--- config.mk ---
export PLATFORM = ihp-sg13g2
export DESIGN_NAME = avr_lsu
export DESIGN_NICKNAME = d
export VERILOG_FILES = /design/src/rtl/avr_lsu.sv
export SDC_FILE = /design/constraint.sdc
export NUM_CORES = 1
export LEC_CHECK = 0
export BUFFER_PORTS_ARGS = -buffer_cell sg13g2_buf_2
export CELL_PAD_IN_SITES_DETAIL_PLACEMENT = 1
export CELL_PAD_IN_SITES_GLOBAL_PLACEMENT = 1
export CORE_MARGIN = 20
export CORE_UTILIZATION = 40
export DETAILED_ROUTE_END_ITERATION = 16
export GPL_TIMING_DRIVEN = 0
export PLACE_DENSITY_LB_ADDON = 0.12
export SYNTH_ARGS = -nofsm -noshare
export SYNTH_HDL_FRONTEND = slang
export SYNTH_SLANG_ARGS = --single-unit
export TNS_END_PERCENT = 30
--- constraint.sdc ---
create_clock -name CLK -period 4.7 [get_ports CLK]
set_clock_uncertainty 0.05 [all_clocks]
set_input_delay 0.47 -clock CLK [delete_from_list [all_inputs] [get_ports CLK]]
set_output_delay 0.47 -clock CLK [all_outputs]
set_load 0.02 [all_outputs]
--- src/rtl/avr_lsu.sv ---
// Data-space load/store unit: effective-address generation, REG/IO/SRAM decode,
// one-cycle bus strobe, load writeback and pointer writeback for LD/ST via X/Y/Z.
module avr_lsu #(
   parameter logic [15:0]  IO_BASE = 16'h0020,
   parameter int unsigned  IO_SIZE = 64,
   parameter logic [15:0]  REG_TOP = 16'h001F
) (
   input  logic        CLK,
   input  logic        RST,
   input  logic        req_valid,
   input  logic        req_we,
   input  logic [1:0]  req_mode,
   input  logic [15:0] req_ptr,
   input  logic [5:0]  req_disp,
   input  logic [7:0]  req_wdata,
   input  logic [4:0]  req_rd,
   output logic        busy,
   output logic [15:0] d_addr,
   output logic        d_re,
   output logic        d_we,
   output logic [7:0]  d_wdata,
   input  logic [7:0]  d_rdata,
   output logic        io_sel,
   output logic [5:0]  io_addr,
   input  logic [7:0]  io_rdata,
   output logic        rd_we,
   output logic [4:0]  rd_addr,
   output logic [7:0]  rd_data,
   output logic        ptr_we,
   output logic [15:0] ptr_new,
   output logic        addr_fault
);

   localparam int unsigned AW = 16;
   localparam int unsigned DW = 8;

   localparam logic [1:0] MODE_PLAIN = 2'b00;
   localparam logic [1:0] MODE_POST  = 2'b01;
   localparam logic [1:0] MODE_PRE   = 2'b10;

   typedef enum logic [1:0] {S_IDLE, S_ACCESS, S_RESP} state_t;
   typedef enum logic [1:0] {R_SRAM, R_IO, R_REG} region_t;

   state_t        state_q, state_d;
   region_t       region_q, region_d;
   logic          we_q, we_d;
   logic [4:0]    rd_q, rd_d;
   logic [AW-1:0] d_addr_q, d_addr_d;
   logic [5:0]    io_addr_q, io_addr_d;
   logic [DW-1:0] d_wdata_q, d_wdata_d;
   logic          d_re_q, d_re_d;
   logic          d_we_q, d_we_d;
   logic          io_sel_q, io_sel_d;
   logic          ptr_we_q, ptr_we_d;
   logic [AW-1:0] ptr_new_q, ptr_new_d;
   logic          fault_q, fault_d;
   logic          rd_we_q, rd_we_d;
   logic [4:0]    rd_addr_q, rd_addr_d;
   logic [DW-1:0] rd_data_q, rd_data_d;

   logic [AW-1:0] ptr_inc, ptr_dec, ea;
   logic [AW:0]   io_end;
   logic          ea_is_io;
   region_t       ea_region;
   logic [DW-1:0] rd_live;

   // Effective address and region of the request presented on the inputs
   always_comb begin
      ptr_inc = req_ptr + 16'd1;
      ptr_dec = req_ptr - 16'd1;
      unique case (req_mode)
         MODE_PLAIN: ea = req_ptr;
         MODE_POST:  ea = req_ptr;
         MODE_PRE:   ea = ptr_dec;
         default:    ea = req_ptr + {10'd0, req_disp};
      endcase
      io_end   = {1'b0, IO_BASE} + 17'(IO_SIZE);
      ea_is_io = ({1'b0, ea} >= {1'b0, IO_BASE}) && ({1'b0, ea} < io_end);
      if (ea <= REG_TOP)  ea_region = R_REG;
      else if (ea_is_io)  ea_region = R_IO;
      else                ea_region = R_SRAM;
   end

   // Load data is only valid in the RESP cycle, so it is passed through there
   always_comb begin
      unique case (region_q)
         R_IO:    rd_live = io_rdata;
         R_SRAM:  rd_live = d_rdata;
         default: rd_live = 8'h00;
      endcase
   end

   always_comb begin
      state_d    = state_q;
      region_d   = region_q;
      we_d       = we_q;
      rd_d       = rd_q;
      d_addr_d   = d_addr_q;
      io_addr_d  = io_addr_q;
      d_wdata_d  = d_wdata_q;
      ptr_new_d  = ptr_new_q;
      rd_addr_d  = rd_addr_q;
      rd_data_d  = rd_data_q;
      d_re_d     = 1'b0;
      d_we_d     = 1'b0;
      io_sel_d   = 1'b0;
      ptr_we_d   = 1'b0;
      fault_d    = 1'b0;
      rd_we_d    = 1'b0;
      unique case (state_q)
         S_IDLE: begin
            if (req_valid) begin
               state_d   = S_ACCESS;
               region_d  = ea_region;
               we_d      = req_we;
               rd_d      = req_rd;
               d_addr_d  = ea;
               io_addr_d = 6'(ea - IO_BASE);
               d_wdata_d = req_wdata;
               d_re_d    = !req_we && (ea_region != R_REG);
               d_we_d    = req_we && (ea_region != R_REG);
               io_sel_d  = (ea_region == R_IO);
               fault_d   = (ea_region == R_REG);
               if (req_mode == MODE_POST) begin
                  ptr_we_d  = 1'b1;
                  ptr_new_d = ptr_inc;
               end else if (req_mode == MODE_PRE) begin
                  ptr_we_d  = 1'b1;
                  ptr_new_d = ptr_dec;
               end
            end
         end
         S_ACCESS: begin
            if (we_q) begin
               state_d = S_IDLE;
            end else begin
               state_d   = S_RESP;
               rd_we_d   = 1'b1;
               rd_addr_d = rd_q;
            end
         end
         S_RESP: begin
            state_d   = S_IDLE;
            rd_data_d = rd_live;
         end
         default: state_d = S_IDLE;
      endcase
   end

   always_ff @(posedge CLK) begin
      if (RST) begin
         state_q   <= S_IDLE;
         region_q  <= R_SRAM;
         we_q      <= 1'b0;
         rd_q      <= '0;
         d_addr_q  <= '0;
         io_addr_q <= '0;
         d_wdata_q <= '0;
         d_re_q    <= 1'b0;
         d_we_q    <= 1'b0;
         io_sel_q  <= 1'b0;
         ptr_we_q  <= 1'b0;
         ptr_new_q <= '0;
         fault_q   <= 1'b0;
         rd_we_q   <= 1'b0;
         rd_addr_q <= '0;
         rd_data_q <= '0;
      end else begin
         state_q   <= state_d;
         region_q  <= region_d;
         we_q      <= we_d;
         rd_q      <= rd_d;
         d_addr_q  <= d_addr_d;
         io_addr_q <= io_addr_d;
         d_wdata_q <= d_wdata_d;
         d_re_q    <= d_re_d;
         d_we_q    <= d_we_d;
         io_sel_q  <= io_sel_d;
         ptr_we_q  <= ptr_we_d;
         ptr_new_q <= ptr_new_d;
         fault_q   <= fault_d;
         rd_we_q   <= rd_we_d;
         rd_addr_q <= rd_addr_d;
         rd_data_q <= rd_data_d;
      end
   end

   assign busy       = (state_q != S_IDLE);
   assign d_addr     = d_addr_q;
   assign io_addr    = io_addr_q;
   assign d_wdata    = d_wdata_q;
   assign d_re       = d_re_q;
   assign d_we       = d_we_q;
   assign io_sel     = io_sel_q;
   assign ptr_we     = ptr_we_q;
   assign ptr_new    = ptr_new_q;
   assign addr_fault = fault_q;
   assign rd_we      = rd_we_q;
   assign rd_addr    = rd_addr_q;
   assign rd_data    = (state_q == S_RESP) ? rd_live : rd_data_q;

endmodule

# ---- Word-level counts from Yosys, hierarchy flattened
# Cells that the tools add are included.
dict set report word_totals {
  reg_bits 75
  romBits 0
  latchBits 0
  ramBits 0
  input_bits 57
  word_cells 64
  n_memories 0
}
dict set report op_classes {
  n_mul 0
  n_div 0
  reduce_logical 15
  n_eq_ne 9
  shifts 0
  order_cmp 3
  muxes 13
  n_bitwise 4
  n_addsub 4
}
# operator count
set op_table {}
lappend op_table {{$mux W16} 2}
lappend op_table {{$pmux W16 S2} 1}
lappend op_table {{$add A16 B1 Y16 const B} 1}
lappend op_table {{$add A16 B6 Y16} 1}
lappend op_table {{$ge A16 B6 Y1 const B} 1}
lappend op_table {{$le A16 B5 Y1 const B} 1}
lappend op_table {{$lt A16 B7 Y1 const B} 1}
lappend op_table {{$pmux W8 S2} 1}
lappend op_table {{$sub A16 B1 Y16 const B} 1}
lappend op_table {{$eq A2 B1 Y1 const B} 4}
lappend op_table {{$mux W8} 1}
lappend op_table {{$eq A2 B2 Y1 const B} 3}
lappend op_table {{$logic_not A2 Y1} 3}
lappend op_table {{$mux W2} 3}
lappend op_table {{$sub A6 B6 Y6 const B} 1}
lappend op_table {{$mux W1} 4}
lappend op_table {{$ne A2 B2 Y1 const B} 2}
lappend op_table {{$not A1 Y1} 4}
lappend op_table {{$pmux W2 S2} 1}
lappend op_table {{$reduce_and A2 Y1} 2}
lappend op_table {{$reduce_bool A2 Y1} 2}
lappend op_table {{$reduce_or A2 Y1} 2}
lappend op_table {{$logic_and A1 B1 Y1} 3}
lappend op_table {{$reduce_and A3 Y1} 1}
lappend op_table {{other kinds (2)} 2}

# ---- Logic depth before layout (Yosys ltp)
# Gate-level depths: netlist of run 1.
dict set report logic_depth {
  depth_word 9
  depth_mapped 10
  mapped_depth_nobuf 8
}

# ---- Worst setup path after synthesis of run 1
# No wires, ideal clock.
dict set report synth_timing {
  path_kind {input port to flip-flop}
  from {in req_ptr[8]}
  to {reg fault_q, in the netlist addr_fault}
  arrival_ps 1779
  path_slack_ps 2754
  required_time_ps 4534
  n_path_buf 2
  cell_stages 10
  setup_time_ps 116
  cell_sequence {buf_2 or4_1 buf_4 or2_2 nor4_2 mux2_1 nand3b_1 nor4_2 and3_2 and2_1}
}
dict set report synth_via {
  elab_chain_cells 7
}
# item line_no
set synth_rtl {}
lappend synth_rtl {{start: declaration} 13} ;# input logic [15:0] req_ptr,
lappend synth_rtl {{$add A16 B6 Y16 / $sub A16 B1 Y16 (equally long branches)} {75, 70}}
lappend synth_rtl {{$pmux W16 S2 *} 71} ;# unique case (req_mode)
lappend synth_rtl {{$ge A16 B6 Y1 / $lt A16 B7 Y1 (equally long branches)} 78} ;# ea_is_io = ({1'b0, ea} >= {1'b0, IO_BASE}) && ({1'b0, ea} < io_end);
lappend synth_rtl {{$logic_and A1 B1 Y1} 78}
lappend synth_rtl {{$mux W1} 80} ;# else if (ea_is_io) ea_region = R_IO;
lappend synth_rtl {{$mux W2 *} 79} ;# if (ea <= REG_TOP) ea_region = R_REG;
lappend synth_rtl {{$eq A2 B2 Y1 *} 123} ;# fault_d = (ea_region == R_REG);
lappend synth_rtl {{end signal: assignment} 181} ;# fault_q <= fault_d;
lappend synth_rtl {{end: declaration} 56} ;# logic fault_q, fault_d;
# Mark *: on every way between the ends. The rest lies on a longest branch, timed or not.
# A chain may end at the register's enable or synchronous reset.

# ---- Worst setup path after layout of run 1
dict set report layout_timing {
  from {in req_mode[0]}
  to {reg fault_q, in the netlist addr_fault}
}
dict set report layout_via {
  elab_chain_cells 8
}
# item line_no
set layout_rtl {}
lappend layout_rtl {{start: declaration} 12} ;# input logic [1:0] req_mode,
lappend layout_rtl {{$eq A2 B1 Y1 / $logic_not A2 Y1 (equally long branches)} 71}
lappend layout_rtl {{$reduce_or A2 Y1 (no source line)} -}
lappend layout_rtl {{$pmux W16 S2 *} 71}
lappend layout_rtl {{$ge A16 B6 Y1 / $lt A16 B7 Y1 (equally long branches)} 78}
lappend layout_rtl {{$logic_and A1 B1 Y1} 78}
lappend layout_rtl {{$mux W1} 80}
lappend layout_rtl {{$mux W2 *} 79}
lappend layout_rtl {{$eq A2 B2 Y1 *} 123}
# Marked as above.

==> run summary, run 1 <==
status: finished, violations left
violated checks: max-fanout violations
unrepaired setup endpoints after global routing: false
max cap viols: 0
Slew Viols, Final: 0
Fin. Hold Viols: 0
Tmin final: 2240 ps
ANT cells: 0
PwrDens: 166 nW/um^2
max-fanout violation count: 1
routed vias: 4584
post-route setup TNS: 0 ps
Vias/cell: 5.59
Clock Sinks: 70
GRT Resource Usage Total: 0.0911
Final period util: 0.478
fmax: 0.446 GHz
setup bufs post-CTS: 0
post-synthesis simple-gate area fraction: 0.290
DRT Metal2 WL: 12.9 mm
vias in the first global route: 4902
hold-fix buffers at CTS: 0
Die Y: 184 um
worst skew pair latency: 290 ps
Mapped Cells: 582
Worst-path clk slew: 30 ps
kind of critical path: in -> reg
footprint of the multi-input gates: 4110 um^2
CTS tree: done
Final nets: 869
worst vdd ir: 3.23 mV
final setup fails: 0
syn_area_per_cell: 14.2 um^2
IO Port Bufs: 107
most frequent CP cell: buf_1
DR WL/cell: 27.3 um
largest family of logic cells by synthesized area: simple AND/OR/NAND/NOR gates
mux contribution to synthesized area: 0.00657
most frequent cells in the layout: buf_2, nand2_1, a21oi_1
core area: 20100 um^2
Worst EP arrival: 2370 ps
FF/Latch Area: 3430 um^2
initial core utilization: 0.413
DRC: 0
max incr delay on CP: 290 ps
CP Capture Type: register
Slew @ Worst Pin: 310 ps
HPWL after detailed placement: 18.4 mm
commonest non-fill, non-tap cell in the layout: buf_2
tap cells: 0
leakage power: 556 nW
Metal4 WL: 705 um
gpl congestion: 0.509
flops & latches, synth: 70
crit-path cells: buf_2, buf_1, nand2_1, buf_1, buf_1, or4_1, a21oi_1, a21oi_1, nand3b_1, nor4_2, and3_2, and2_1
worst path required time: 4830 ps
Metal3 wire length: 8.78 mm
clock tree buffer depth: 2
initial antenna violation count: 0
Post-Route WL: 22.4 mm
clk root buf: buf_8
fill count: 1461
share of layout cells above drive strength 1: 0.184
Max-slew headroom: 0.876
DR iter-0 viols: 249
Post-Synthesis Cell Area: 8280 um^2
CP top delay family: simple AND/OR/NAND/NOR gates
Initial DRT Pass Iterations: 4
grt ovf: 0
htree depth: 4
Core Util, Final: 0.539
HP Class: reg -> reg
Site Rows: 37
WP buf/inv: 4
Post-CTS Resized: 0
CP Max Fanout: 8
Syn. warnings: 1
Area Growth Syn to Fin: 30.5%
CTS buffer count: 17
synth unique cells: 36
largest net degree at the start of global routing: 17
register area share after synthesis: 0.414
I/O Pins: 123
Die X-Extent: 184 um
post-synthesis xor/xnor area fraction: 0.0543
Worst setup SP type: input port
slowest CP cell: nor4_2
die area: 33800 um^2
first-pass GRT wire length: 34.6 mm
post-synthesis compound-gate area fraction: 0.145
Post-DRT Antenna Nets: 0
## Yosys cell counts, drive strengths merged
library cell	n	area share
nand2	110	0.096
a21oi	76	0.083
or3	3	0.0048
nor4	14	0.022
buf	58	0.079
xor2	7	0.012
mux2	3	0.0066
o21ai	36	0.039
or2	7	0.0081
and2	21	0.023
nand3	10	0.011
nand3b	6	0.0092
or4	3	0.0053
xnor2	24	0.042
a22oi	8	0.010
nand4	11	0.014
inv	15	0.0099
a21o	3	0.0046
nor2	42	0.037
dfrbpq	70	0.41
tiehi	1	0.00088
nor2b	14	0.015
and4	1	0.0018
nand2b	9	0.0099
a221oi	4	0.0070
nor3	22	0.026
and3	4	0.0061
## state kept, by name (all words and copies together), names as in the netlist
signal	cells
d_addr	16
ptr_new	16
d_wdata	8
rd_data_q	8
rd_addr	5
rd_q	5
region_q	2
state_q	2
addr_fault	1
d_re	1
d_we	1
io_addr	1
io_sel	1
ptr_we	1
rd_we	1
we_q	1
## layout make-up
| type | count | share of cell area |
|---|---|---|
| repair buffers | 142 | 0.113 |
| flip-flops and latches | 70 | 0.317 |
| clock inverters | 10 | 0.00504 |
| tie cells | 70 | 0.0470 |
| clock buffers | 17 | 0.0693 |
| multi-input cells | 438 | 0.380 |
| plain buffers | 58 | 0.0606 |
| inverters | 15 | 0.00755 |
## worst min-delay path: cells and delay by family, from the launching register on
family	cells	cell delay [ps]
DFF	1	170
and+or+nand+nor	1	30
AOI/OAI and AO/OA	1	50
## where the power goes
part / switching (mW) / total (mW) / internal [mW]
clock: 0.211 / 0.727 / 0.515
combinational: 0.130 / 0.213 / 0.0833
sequential: 0.0101 / 0.854 / 0.844
## logic make-up after synthesis
group                  count (synthesis)
AND/OR/NAND/NOR                      277
AO/OA/AOI/OAI                        127
buffers and inverters                 73
flip-flops                            70
XOR/XNOR                              31
multiplexers                           3
other                                  1
## worst paths after layout
| path | cells after the start | endpoint | startpoint | slack, ps |
|---|---|---|---|---|
| max | 12 | addr_fault$_SDFF_PP0_ | req_mode[0] | 2460 |
| max reg2reg | 9 | ptr_new[7]$_SDFFE_PP0P_ | state_q[1]$_SDFFE_PP0P_ | 3100 |
| min | 2 | ptr_new[8]$_SDFFE_PP0P_ | ptr_new[8]$_SDFFE_PP0P_ | 240 |
| min reg2reg | 2 | ptr_new[8]$_SDFFE_PP0P_ | ptr_new[8]$_SDFFE_PP0P_ | 240 |
## through the flow
stage / hold WS, ps / instances / area [um^2] / setup slack (ps) / total power [mW]
4_1_cts: 248 / 820 / 10800 / 2500 / 1.81
3_5_place_dp: 241 / 793 / 10000 / 2200 / 1.07
6_report: 244 / 820 / 10800 / 2460 / 1.79
2_1_floorplan: 222 / 651 / 8780 / 2750 / 0.989
5_1_grt: 256 / 820 / 10800 / 2370 / 1.86
3_3_place_gp: 230 / 758 / 9750 / 2480 / 1.06
## layer usage
metal	share of wire	vias up	GRT usage
Metal1	-	2416	-
Metal2	0.57	2071	0.254
Metal3	0.39	94	0.125
Metal4	0.032	3	0.00175
Metal5	0.0014	-	0
Power figures use the tool's default switching activity.
==> run 2, diff against run 1 <==
--- a/config.mk
+++ b/config.mk
@@ -5,11 +5,12 @@
 export SDC_FILE = /design/constraint.sdc
 export NUM_CORES = 1
 export LEC_CHECK = 0
+export ABC_AREA = 1
 export BUFFER_PORTS_ARGS = -buffer_cell sg13g2_buf_2
 export CELL_PAD_IN_SITES_DETAIL_PLACEMENT = 1
 export CELL_PAD_IN_SITES_GLOBAL_PLACEMENT = 1
 export CORE_MARGIN = 20
-export CORE_UTILIZATION = 40
+export CORE_UTILIZATION = 37
 export DETAILED_ROUTE_END_ITERATION = 16
 export GPL_TIMING_DRIVEN = 0
 export PLACE_DENSITY_LB_ADDON = 0.12
==> constraint.sdc (replaced) <==
create_clock -name CLK -period 1.9 [get_ports CLK]
set_clock_uncertainty 0.05 [all_clocks]
set_input_delay 0.19 -clock CLK [delete_from_list [all_inputs] [get_ports CLK]]
set_output_delay 0.19 -clock CLK [all_outputs]
set_load 0.02 [all_outputs]
==> run 2 against run 1 <==
Effect of this change: the flow still finishes with violations (max-fanout violations); routed wire length down 9.4%; global-route usage down 1.0 points; critical path type unchanged; non-clock buffer count down 20; worst setup slack worse by 2400 ps; combinational power up 120%.
==> run summary, run 2 <==
CTS tree: done
Slew Viols, Final: 0
HP Class: in -> reg
grt ovf: 0
initial antenna violation count: 0
register area share after synthesis: 0.463
flops & latches, synth: 70
worst vdd ir: 8.05 mV
fmax: 0.550 GHz
DR iter-0 viols: 176
CP Max Fanout: 5
most frequent cells in the layout: buf_2, nand2_1, inv_1
most common cell in the netlist: nand2_1
post-route setup TNS: 0 ps
Worst setup SP type: input port
CP Capture Type: register
largest net degree at the start of global routing: 17
htree depth: 4
gpl congestion: 0.530
clock tree buffer depth: 2
depth of the worst hold-timing path: 3
DRC: 0
Post-Route WL: 20.3 mm
HPWL after detailed placement: 16.7 mm
max-fanout violation count: 1
Clock Sinks: 70
HP Start: req_rd[1]
flop2flop setup slack: 260 ps
syn_area_per_cell: 13.5 um^2
synth unique cells: 25
die area: 32900 um^2
DR WL/cell: 25.4 um
clk root buf: buf_8
share of layout cells above drive strength 1: 0.207
routed vias: 4279
CTS buffer count: 17
Die Y: 181 um
Mapped Cells: 549
Post-DRT Antenna Nets: 0
Area Growth Syn to Fin: 36.1%
Final nets: 846
Slew @ Worst Pin: 356 ps
Max-slew headroom: 0.858
R2R Path End: ptr_new[11]$_SDFFE_PP0P_
worst path required time: 2030 ps
Final period util: 0.957
post-synth top area share: 0.463
Area contributors post-synth: dfrbpq_1, nand2_1, o21ai_1
ANT cells: 0
first-pass GRT wire length: 30.2 mm
Fin. Hold Viols: 0
sink of the worst hold path: rd_q[1]$_SDFFE_PP0P_
post-route insts no fill: 797
leakage power: 542 nW
Worst-path clk slew: 30 ps
Syn. warnings: 1
final setup fails: 0
tap cells: 0
commonest non-fill, non-tap cell in the layout: buf_2
Main synth FF type: dfrbpq_1
PwrDens: 439 nW/um^2
Tmin final: 1820 ps
Site Rows: 36
IO Port Bufs: 119
vias in the first global route: 4443
GRT Resource Usage Total: 0.0811
Post-Place Cells: 757
max cap viols: 0
Yosys top cell by area: dfrbpq_1
Worst EP arrival: 1950 ps
violated checks: max-fanout violations
Initial DRT Pass Iterations: 4
worst skew pair latency: 300 ps
Post-Synthesis Cell Area: 7410 um^2
initial core utilization: 0.386
R2R depth: 9
Vias/cell: 5.37
Reg-to-Reg Start: state_q[0]$_SDFFE_PP0P_
Die X-Extent: 181 um
kind of critical path: in -> reg
top cells by count, synth: nand2_1, dfrbpq_1, inv_1, o21ai_1, a21oi_1
I/O Pins: 123
core area: 19200 um^2
status: finished, violations left
## run 2: changes by cell type in the layout (fill, tap and decap cells not counted), moves of 8 or more
cell,previous run,this run
inv_1,25,78
o21ai_1,36,68
a21oi_1,76,52
buf_2,111,123
nor2b_1,14,6
a22oi_1,8,16
nor4_1,11,0
nand3_1,10,27
nor2_2,0,8
xnor2_1,24,12
nor3_1,20,8
buf_1,75,52
and2_1,21,3
## run 2: cells by family after synthesis
kind of cell | after synthesis | synth area share
buffers and inverters | 98 | 0.0811
AO/OA/AOI/OAI | 140 | 0.177
XOR/XNOR | 14 | 0.0274
AND/OR/NAND/NOR | 226 | 0.250
flip-flops | 70 | 0.463
other | 1 | 0.000980
## run 2: final cells by class
type	count	area, um^2
clock inverter	10	54.4
multi-input combinational	380	3380
sequential	70	3430
clock buffer	17	749
inverter	70	385
buffer	28	216
timing repair buffer	152	1350
tie	70	508
fill	1418	9120
## run 2: critical path, cell delays in order
cell     delay [ps]
buf_2            90
nor2_2          110
nand4_1         130
buf_4           120
nor2_2           70
nand3_1          90
buf_4           100
nor3_2          100
nand3_1         160
nor2_2          100
a21oi_1         100
nand2_2          50
nand2_2          50
nor2_2          110
nand2_2          80
nor2_2           60
nand4_1          90
buf_2           110
inv_1            30
## run 2: how the worst max path moves through the flow
| stage | startpoint | endpoint | slack (ps) | cells after the start |
|---|---|---|---|---|
| floorplan | req_ptr[1] | region_q[1]$_SDFFE_PP0P_ | 160 | 14 |
| global placement | req_ptr[3] | region_q[1]$_SDFFE_PP0P_ | -260 | 16 |
| detailed placement | req_ptr[3] | addr_fault$_SDFF_PP0_ | -350 | 16 |
| CTS | req_ptr[0] | addr_fault$_SDFF_PP0_ | 40 | 17 |
| global route | req_ptr[0] | d_we$_SDFF_PP0_ | -40 | 17 |
| finish | req_ptr[0] | addr_fault$_SDFF_PP0_ | 80 | 19 |
## run 2: power breakdown
part	internal (mW)	switching (mW)
clock network	1.27	0.540
logic	0.171	0.302
registers	2.10	0.0281
total	3.55	0.870
## run 2: repair_timing
action,CTS,global route
endpoints found under the hold margin,1,1
resized for setup,0,3
pin swaps,1,4
setup buffers,2,9
cloned,0,0
hold buffers,1,1
endpoints found under the setup margin,3,12
## run 2: per-stage QoR
step | hold slack (ps) | setup slack (ps) | utilization | instance area [um^2] | power [mW]
2_1_floorplan | 199 | 164 | - | 7910 | 2.41
3_3_place_gp | 229 | -255 | 0.468 | 8990 | 2.59
3_5_place_dp | 234 | -345 | 0.476 | 9130 | 2.61
4_1_cts | 0.373 | 44.5 | 0.519 | 9970 | 4.45
5_1_grt | 1.44 | -35.5 | 0.525 | 10100 | 4.59
6_report | 21.7 | 81.7 | 0.525 | 10100 | 4.42
## run 2: per-layer routing
layer,track usage,vias up,routed length [um]
Metal1,-,2272,-
Metal2,0.207,1958,11500
Metal3,0.126,49,8530
Metal4,0.00136,0,265
Metal5,0,-,0
==> run 3, diff against run 2 <==
--- a/config.mk
+++ b/config.mk
@@ -6,12 +6,12 @@
 export NUM_CORES = 1
 export LEC_CHECK = 0
 export ABC_AREA = 1
-export BUFFER_PORTS_ARGS = -buffer_cell sg13g2_buf_2
 export CELL_PAD_IN_SITES_DETAIL_PLACEMENT = 1
 export CELL_PAD_IN_SITES_GLOBAL_PLACEMENT = 1
 export CORE_MARGIN = 20
-export CORE_UTILIZATION = 37
+export CORE_UTILIZATION = 40
 export DETAILED_ROUTE_END_ITERATION = 16
+export DONT_BUFFER_PORTS = 1
 export GPL_TIMING_DRIVEN = 0
 export PLACE_DENSITY_LB_ADDON = 0.12
 export SYNTH_ARGS = -nofsm -noshare
==> run 3 against run 2 <==
Effect of this change: the flow still finishes with violations (max-fanout violations); final area shrank 12%; count of clock-buffer cells in the layout is the same; combinational power shrank 29%; largest cell class unchanged; largest power group unchanged.
==> run summary, run 3 (same netlist as run 2, synthesis figures left out) <==
Worst EP arrival: 1840 ps
Tmin final: 1680 ps
total power: 3.61 mW
Fin. Hold Viols: 0
die area: 31000 um^2
I/O Pins: 123
Area Growth Syn to Fin: 19.5%
Metal3 wire length: 8.49 mm
CTS tree: done
first-pass GRT wire length: 28.7 mm
fmax: 0.595 GHz
unrepaired setup endpoints after global routing: false
CTS buffer count: 17
grt ovf: 0
critical path depth: 12
fill count: 1334
leakage power: 537 nW
CP Max Fanout: 8
depth of the worst hold-timing path: 2
core area: 18000 um^2
kind of critical path: in -> reg
PwrDens: 408 nW/um^2
Initial DRT Pass Iterations: 4
R2R depth: 9
IO Port Bufs: 0
HP Class: in -> reg
commonest non-fill, non-tap cell in the layout: nand2_1
tap cells: 0
Die X-Extent: 176 um
Final period util: 0.884
Vias/cell: 5.60
clk root buf: buf_4
crit-path cells: buf_1, inv_1, buf_1, nor2_2, inv_1, a21oi_1, buf_1, buf_2, buf_1, buf_1, o21ai_1, a21oi_1
status: finished, violations left
Slew Viols, Final: 0
clock tree buffer depth: 2
DR WL/cell: 28.1 um
Die Y: 176 um
worst vdd ir: 9.14 mV
Slew @ Worst Pin: 324 ps
Worst setup SP type: input port
CP top delay family: buffers and inverters
ANT cells: 0
htree depth: 4
max layer used: Metal4
worst path required time: 2060 ps
Final nets: 736
CP Capture Type: register
gpl congestion: 0.542
footprint of the multi-input gates: 3370 um^2
DR iter-0 viols: 141
Post-Route WL: 19.3 mm
share of layout cells above drive strength 1: 0.0611
initial antenna violation count: 0
Site Rows: 35
max-fanout violation count: 1
most frequent cells in the layout: nand2_1, inv_1, dfrbpq_1, tiehi, o21ai_1
largest net degree at the start of global routing: 17
initial core utilization: 0.412
Worst-path clk slew: 40 ps
HPWL after detailed placement: 15.8 mm
WP buf/inv: 8
vias in the first global route: 4059
Clock Sinks: 70
DRC: 0
FF/Latch Area: 3430 um^2
Post-DRT Antenna Nets: 0
worst hold slack: 14.0 ps
most frequent CP cell: buf_1
violated checks: max-fanout violations
max incr delay on CP: 190 ps
flop2flop setup slack: 230 ps
max cap viols: 0
Max-slew headroom: 0.871
slowest CP cell: buf_1
final worst setup slack: 220 ps
routed vias: 3849
final setup fails: 0
GRT Resource Usage Total: 0.0835
DRT Metal2 WL: 10.5 mm
worst skew pair latency: 340 ps
DP Worst Slack: -229 ps
Metal4 WL: 292 um
## run 3: metal layers
layer   vias up  GRT usage
Metal5        -          0
Metal4        0   0.000587
Metal3       49      0.132
Metal2     1753      0.211
Metal1     2047          -
## run 3: cell type report
class                   instances  share of cell area
flip-flops and latches         70               0.388
multi-input cells             380               0.381
tie cells                      70              0.0574
repair buffers                 42              0.0560
clock buffers                  17              0.0443
inverters                      70              0.0435
plain buffers                  28              0.0244
clock inverters                10             0.00615
## run 3: worst paths after layout
| kind | start | to |
|---|---|---|
| setup / recovery | req_mode[1] | ptr_new[12]$_SDFFE_PP0P_ |
| hold / removal | req_ptr[0] | d_addr[0]$_SDFFE_PP0P_ |
| setup reg to reg | state_q[0]$_SDFFE_PP0P_ | d_addr[15]$_SDFFE_PP0P_ |
| hold reg to reg | rd_q[2]$_SDFFE_PP0P_ | rd_q[2]$_SDFFE_PP0P_ |
## run 3: metrics by stage
| stage | TNS [ps] | util | area, um^2 | std cells |
|---|---|---|---|---|
| 6_report | 0 | 0.492 | 8850 | 687 |
| 5_1_grt | 0 | 0.492 | 8850 | 687 |
| 4_1_cts | 0 | 0.491 | 8830 | 685 |
| 3_5_place_dp | -2180 | 0.448 | 8050 | 638 |
| 3_3_place_gp | -1020 | 0.440 | 7910 | 618 |
| 2_1_floorplan | 0 | - | 7910 | 618 |
## run 3: where the power goes
group	internal, mW	switching, mW
combinational	0.119	0.218
clock	0.651	0.443
sequential	2.10	0.0794
## run 3: what timing repair did
action	4_1_cts	5_1_grt
setup buffers	0	2
endpoints found under the setup margin	0	10
hold buffers	20	0
resized for setup	0	1
hold endpoints to repair	22	0
